**config.mk**
```make
export PLATFORM = ihp-sg13g2
export DESIGN_NAME = nzcv_rename_unit
export DESIGN_NICKNAME = d
export VERILOG_FILES = /design/src/rtl/nzcv_rename_unit.sv
export SDC_FILE = /design/constraint.sdc
export NUM_CORES = 1
export LEC_CHECK = 0
export BUFFER_PORTS_ARGS = -buffer_cell sg13g2_buf_2
export CAP_MARGIN = 20
export CORE_AREA = 18 18 81 84
export DETAILED_ROUTE_END_ITERATION = 16
export DIE_AREA = 0 0 99 102
export GPL_TIMING_DRIVEN = 0
export SYNTH_ARGS = -nofsm -noshare
export SYNTH_HDL_FRONTEND = slang
export SYNTH_SLANG_ARGS = --single-unit
```
**constraint.sdc**
```tcl
create_clock -name in_clk -period 1.08 [get_ports in_clk]
set_clock_uncertainty 0.15 [all_clocks]
set_input_delay 0.054 -clock in_clk [delete_from_list [all_inputs] [get_ports in_clk]]
set_output_delay 0.054 -clock in_clk [all_outputs]
set_load 0.05 [all_outputs]
```
**src/rtl/nzcv_rename_unit.sv**
```systemverilog
// nzcv_rename_unit: producer-side rename tracker for the NZCV condition flags.
// Holds architectural flags, the speculative flag value and the ROB tag of the
// youngest in-flight flag setter; dispatch reads it combinationally.
// Optional feature: define NZCV_CDB_BYPASS_EN to forward a matching CDB
// broadcast straight to the dispatch read port in the same cycle.
//
// state   | meaning
// --------+-------------------------------------------------------------
// READY   | spec_nzcv holds the newest flag value; consumers get it now
// PENDING | a flag setter is in flight; consumers wait on spec_tag

module nzcv_rename_unit #(
    parameter int TAG_W = 4
) (
    input  logic             in_clk,
    input  logic             in_rst,
    input  logic             in_disp_valid,
    input  logic             in_disp_sets_flags,
    input  logic [TAG_W-1:0] in_disp_tag,
    output logic             out_src_ready,
    output logic [3:0]       out_src_nzcv,
    output logic [TAG_W-1:0] out_src_tag,
    input  logic             in_cdb_valid,
    input  logic             in_cdb_sets_flags,
    input  logic [TAG_W-1:0] in_cdb_tag,
    input  logic [3:0]       in_cdb_nzcv,
    input  logic             in_commit_valid,
    input  logic             in_commit_sets_flags,
    input  logic [3:0]       in_commit_nzcv,
    input  logic             in_flush,
    output logic [3:0]       out_arch_nzcv,
    output logic             out_pending
);

    typedef enum logic {
        READY   = 1'b0,
        PENDING = 1'b1
    } mode_t;

    mode_t            mode_q, mode_d;
    logic [3:0]       spec_nzcv_q, spec_nzcv_d;
    logic [TAG_W-1:0] spec_tag_q, spec_tag_d;
    logic [3:0]       arch_nzcv_q, arch_nzcv_d;

    logic cdb_match;
    logic disp_setter;
    logic commit_we;

    assign cdb_match   = in_cdb_valid & in_cdb_sets_flags & (mode_q == PENDING) &
                         (in_cdb_tag == spec_tag_q);
    assign disp_setter = in_disp_valid & in_disp_sets_flags;
    assign commit_we   = in_commit_valid & in_commit_sets_flags;

    // Next-state: flush beats a new setter, which beats the CDB wakeup.
    always_comb begin
        mode_d      = mode_q;
        spec_nzcv_d = spec_nzcv_q;
        spec_tag_d  = spec_tag_q;
        arch_nzcv_d = commit_we ? in_commit_nzcv : arch_nzcv_q;
        if (in_flush) begin
            // Restore from the architectural value including a same-cycle commit.
            mode_d      = READY;
            spec_nzcv_d = arch_nzcv_d;
        end else if (disp_setter) begin
            mode_d     = PENDING;
            spec_tag_d = in_disp_tag;
        end else if (cdb_match) begin
            mode_d      = READY;
            spec_nzcv_d = in_cdb_nzcv;
        end
    end

    // State registers with synchronous reset overriding every other input.
    always_ff @(posedge in_clk) begin
        if (in_rst) begin
            mode_q      <= READY;
            spec_nzcv_q <= 4'b0000;
            spec_tag_q  <= '0;
            arch_nzcv_q <= 4'b0000;
        end else begin
            mode_q      <= mode_d;
            spec_nzcv_q <= spec_nzcv_d;
            spec_tag_q  <= spec_tag_d;
            arch_nzcv_q <= arch_nzcv_d;
        end
    end

`ifdef NZCV_CDB_BYPASS_EN
    // Dispatch read with same-cycle CDB forwarding (suppressed on flush).
    always_comb begin
        out_src_ready = (mode_q == READY);
        out_src_nzcv  = spec_nzcv_q;
        out_src_tag   = spec_tag_q;
        if (cdb_match && !in_flush) begin
            out_src_ready = 1'b1;
            out_src_nzcv  = in_cdb_nzcv;
        end
    end
`else
    // Dispatch read straight from the registers; no CDB path to the read port.
    always_comb begin
        out_src_ready = (mode_q == READY);
        out_src_nzcv  = spec_nzcv_q;
        out_src_tag   = spec_tag_q;
    end
`endif

    assign out_arch_nzcv = arch_nzcv_q;
    assign out_pending   = (mode_q == PENDING);

endmodule
```
==> results of run 1 <==
## power by group through the flow
stage	clock [W]	combinational (W)	sequential, W
final	0.000156	0.000188	0.000679
after global routing	0.000189	0.000203	0.000676
after CTS	0.000164	0.000180	0.000678
after detailed placement	0	0.000149	0.000693
after global placement	0	0.000146	0.000692
after floorplan	0	0.0000519	0.000726
## metal layers
layer   vias to the layer above  wire [µm]
Metal5                        -          0
Metal4                        0         37
Metal3                       10       1390
Metal2                      361       1980
Metal1                      426          -
## registers in the layout, indices dropped and copies added, names as in the netlist
name and count:
out_arch_nzcv 4, out_src_tag 4, out_src_nzcv 4, out_pending 1
## worst paths after layout
kind,startpoint,end,cells after the start
setup reg to reg,out_src_tag[3],out_src_nzcv[2],5
hold / removal,in_commit_nzcv[0],out_arch_nzcv[0],4
setup / recovery,out_src_tag[3],out_src_nzcv[2],5
hold reg to reg,out_src_tag[3],out_src_tag[3],2
## area by class of cell
type / instances / area, µm²
Multi-Input combinational cell: 57 / 613
Clock buffer: 3 / 27.2
Clock inverter: 1 / 5.44
Tie cell: 13 / 94.3
Fill cell: 242 / 1950
Timing Repair Buffer: 63 / 644
Sequential cell: 13 / 644
Buffer: 3 / 23.6
Inverter: 1 / 5.44
## worst min-delay path: cells and delay by family
family                 cells  cell delay [ps]
AOI/OAI and AO/OA          1               70
buffers and inverters      1               60
and+or+nand+nor            2              120
## placed cells by master, fill, tap and decap left out
master and n:
a21o_1 4, a21oi_1 12, a221oi_1 1, and3_1 4, and4_1 1, and4_2 1
buf_1 14, buf_2 42, dfrbpq_1 9, dfrbpq_2 4, dlygate4sd3_1 13, inv_1 2
nand2_1 5, nand2_2 1, nand4_1 2, nor2_1 5, nor3_1 4, nor4_1 1
nor4_2 3, o21ai_1 4, or2_1 5, tiehi 13, xnor2_1 4
## cells by family (layout without fill, tap and decap cells)
group | after synthesis | count (layout)
AND/OR/NAND/NOR | 32 | 32
AO/OA/AOI/OAI | 21 | 21
flip-flops | 13 | 13
XOR/XNOR | 4 | 4
buffers and inverters | 4 | 71
other | 1 | 13
## timing repair
| action | CTS | global route |
|---|---|---|
| pin swaps | 1 | 3 |
| setup endpoints to repair | 1 | 4 |
| setup buffers | 1 | 9 |
| resized for setup | 0 | 4 |
| hold endpoints to repair | 11 | 0 |
| hold buffers | 13 | 0 |
## stage by stage
stage	total power (W)	area (µm²)	worst slack, ps	setup TNS, ps	hold WS [ps]
after global placement	0.000838	1680	16.0	0	78.7
final	0.00102	2060	25.6	0	2.97
after CTS	0.00102	1960	16.9	0	1.81
after global routing	0.00107	2060	-27.1	-43.5	0.120
after floorplan	0.000778	1350	11.0	0	9.84
after detailed placement	0.000842	1700	0.694	0	85.4
==> metrics.txt, run 1 <==
status completed; share of layout cells above drive strength 1 0.331; crit path kind reg -> reg; Net Sw Power 0.000205 W; worst stage delay on the critical path 220 ps; post-synthesis simple-gate area fraction 0.248; Slew Limit Fails 0; R2R setup slack 30 ps; crit share post-route 0.976; Num CTS Buffers 3; #FFs+latches synth 13; Clk Latency, worst-skew pair 170 ps; Avg Cell Area, Syn 16.7 µm²; DIE AREA 0.0101 mm²; compound-cell area share of the yosys netlist 0.168; Post-DP HPWL 2560 µm; Worst Path Buf+Inv 1; Placer Congestion 0.523; CP max FO 4; path type of the worst min-delay path in -> reg; max-fanout violation count 0; Synth area leaders dfrbpq_1 51%, a21oi_1 8.7%, xnor2_1 4.6%; Total GRT Usage 0.0472; largest net degree at the start of global routing 9; antenna cells 0; Finished Layout Cells 154; Post-Synthesis Cells 75; routed wire length 3410 µm; synth warn 1; Switching Fraction 0.200; initial antenna violation count 0; Synth Cell Area 0.00125 mm²; synth unique cells 19; Pre-antenna DRT Iters 4; share of power burned in registers 0.664; largest family of logic cells by synthesized area simple AND/OR/NAND/NOR gates; post-synthesis mux area share 0; Power Dens Cells 497 mW/mm²; GR Metal2 Demand/Resource 0.123; Clk network pwr share 0.152; Top-Level Pins 39; DRC 0; Worst Path Arrival 970 ps; total congestion overflow 0; CTS Sinks 13; area grow syn2layout 64.3%; Critical Path RT 990 ps; Main synth FF type dfrbpq_1; PortBufs 37; Placed Instances 127; busiest metal layer after global routing Metal2; fin nets 180; CTS tree done; maximum capacitance violations 0; setup violators final 0; CP cell instances xnor2_1 -> nand4_1 -> buf_2 -> nor4_1 -> nor3_1; worst slew pin tran 297 ps; post-synth top area share 0.509; slowest CP cell dfrbpq_2; peak supply drop 2080 µV; Internal Dissipation 0.000817 W; leak pwr 134 nW; XOR/XNOR Fraction of Synth Area 0.0464; Synth area leader dfrbpq_1; Metal3 Resource Use GR 0.0710; share of total power in combinational logic 0.184; via count 797; Top delay family on crit path simple AND/OR/NAND/NOR gates; Setup crit start kind flip-flop; max frequency 948 MHz; Finished Core Util 0.513; Slew HR 0.881; post-synthesis sequential area ratio 0.509; Max clock buf depth 2; first-pass GRT wire length 5110 µm; drt initial violations 71; Vias/cell 5.18; crit path time final 1050 ps; CORE AREA 0.00401 mm²; height of the die 102 µm; routed len/inst 22.2 µm; TAP cells 0; Crit. End Element flip-flop; Hold Fails Final Rpt 0; Worst-path clk slew 70 ps; GR Metal4 Demand/Resource 0; vias in the first global route 824; top-count cell post-synth dfrbpq_1; H-tree depth 1; most instantiated cells after synthesis 13 x dfrbpq_1, 12 x a21oi_1, 5 x nand2_1, 5 x nor2_1, 5 x or2_1; RSZ-0062 raised after global routing yes; Routed Antenna Nets 0; Die Wd 99 µm; initial core utilization 0.312; Core Rows 17; clock root buffer buf_2
Power figures use the tool's default switching activity.
==> run 2, diff against run 1 <==
==> constraint.sdc (replaced) <==
create_clock -name in_clk -period 1.2 [get_ports in_clk]
set_clock_uncertainty 0.15 [all_clocks]
set_input_delay 0.06 -clock in_clk [delete_from_list [all_inputs] [get_ports in_clk]]
set_output_delay 0.06 -clock in_clk [all_outputs]
set_load 0.05 [all_outputs]
==> run 2 against run 1 <==
Die area is the same; largest cell class is now flip-flops and latches; sequential cell count is the same; sequential power shrank 10%; final cell count shrank 5.2%; count of clock-buffer cells in the layout is the same; wire length shrank 6.1%; register-to-register slack gained 80 ps; largest power group unchanged; utilization shrank 2.3 points; critical path depth grew 1; design area shrank 4.4%; highest routed layer is now Metal5; via count shrank 2.4%; power shrank 10%.
==> metrics.txt, run 2 (synthesis results as in run 1) <==
Slew Limit Fails 0; leak pwr 135 nW; Core Rows 17; Vias/cell 5.33; max frequency 881 MHz; Metal3 WL 1280 µm; setup violators final 0; most frequent cells in the layout 42 x buf_2, 14 x dlygate4sd3_1, 13 x dfrbpq_1, 13 x tiehi, 12 x a21oi_1; WL Metal2 1830 µm; Hold Slack 5.63 ps; number of fill cells 257; Worst Path Arrival 1060 ps; worst stage delay on the critical path 360 ps; Routed Antenna Nets 0; fin nets 172; peak supply drop 1960 µV; Resized cells post-CTS 0; crit path time final 1130 ps; Placer Congestion 0.524; Net Sw Power 0.000187 W; H-tree depth 1; DIE AREA 0.0101 mm²; status completed; PortBufs 37; Worst Path Buf+Inv 2; CTS tree done; initial core utilization 0.312; Switching Fraction 0.204; CORE AREA 0.00401 mm²; crit share post-route 0.946; Top delay family on crit path simple AND/OR/NAND/NOR gates; path type of the worst min-delay path in -> reg; share of layout cells above drive strength 1 0.295; placed inst area 0.00170 mm²; Num CTS Buffers 3; Post-DP HPWL 2510 µm; Setup crit start kind input pin; Clk network pwr share 0.160; share of total power in combinational logic 0.178; area grow syn2layout 57.1%; Worst-path clk slew 80 ps; worst slew pin tran 216 ps; Internal Dissipation 0.000732 W; RSZ-0062 raised after global routing no; height of the die 102 µm; antenna cells 0; TAP cells 0; Pre-antenna DRT Iters 4; Total GRT Usage 0.0460; largest net degree at the start of global routing 9; clock root buffer buf_2; drt initial violations 80; Power Dens Cells 468 mW/mm²; CP max FO 8; share of power burned in registers 0.662; total congestion overflow 0; design area 0.00197 mm²; Die Wd 99 µm; routed len/inst 21.9 µm; most common cell after layout, fill and taps aside buf_2; crit path kind in -> reg; first-pass GRT wire length 4910 µm; slowest CP cell dlygate4sd3_1; vias in the first global route 777; Crit. End Element flip-flop; maximum capacitance violations 0; CP cell instances dlygate4sd3_1 -> buf_2 -> nand2_2 -> nand4_1 -> nor4_1 -> nor3_1; Slew HR 0.914; Hold Fails Final Rpt 0; Max clock buf depth 2; DRC 0; Clk Latency, worst-skew pair 180 ps; Critical Path RT 1120 ps; CTS Sinks 13; via count 778; initial antenna violation count 0; routed wl Metal4 90 µm; setup TNS 0 ps; Top-Level Pins 39; routed wire length 3200 µm; max-fanout violation count 0
[run 2: power groups by stage]
| stage | logic (W) | clock network (W) | registers, W |
|---|---|---|---|
| finish | 0.000164 | 0.000147 | 0.000609 |
| global route | 0.000177 | 0.000170 | 0.000608 |
| CTS | 0.000162 | 0.000150 | 0.000609 |
| detailed placement | 0.000134 | 0 | 0.000622 |
| global placement | 0.000131 | 0 | 0.000621 |
| floorplan | 0.0000467 | 0 | 0.000652 |
[run 2: final cells by class]
cell class	count	area (µm²)	area share
Clock buffer	3	27.2	0.0138
Sequential cell	13	637	0.324
Inverter	1	5.44	0.00277
Buffer	3	23.6	0.0120
Timing Repair Buffer	55	595	0.303
Clock inverter	1	5.44	0.00277
Tie cell	13	94.3	0.0480
Multi-Input combinational cell	57	579	0.294
[run 2: timing repair]
item / 4_1_cts / 5_1_grt
endpoints found under the hold margin: 11 / 0
setup buffers: 0 / 1
setup endpoints to repair: 0 / 3
hold buffers: 14 / 0
[run 2: worst min-delay path, stage by stage]
cell     delay (ps)
buf_2            60
and3_1           70
a21oi_1          70
nor2_1           40
[run 2: path summary, 6_finish.rpt]
check,end,from,slack (ps),cells past startpoint
worst min-delay path,out_arch_nzcv[3],in_commit_nzcv[3],6,4
worst max-delay path,out_src_nzcv[0],in_disp_sets_flags,70,6
worst max register to register,out_src_nzcv[0],out_src_tag[0],110,5
worst min register to register,out_src_tag[1],out_src_tag[1],200,2
[run 2: metrics by stage]
stage	setup slack, ps	power, W	std cells	utilization
after floorplan	35.1	0.000699	87	-
after global placement	114	0.000753	124	0.418
after detailed placement	98.1	0.000756	127	0.423
after CTS	75.7	0.000921	145	0.488
after global routing	2.73	0.000955	146	0.490
final	65.1	0.000920	146	0.490
[run 2: layer usage]
metal	vias up	track usage	part of all wire
Metal1	411	-	-
Metal2	342	0.126	0.57
Metal3	23	0.0639	0.40
Metal4	2	0	0.028
Metal5	-	0	0.0034
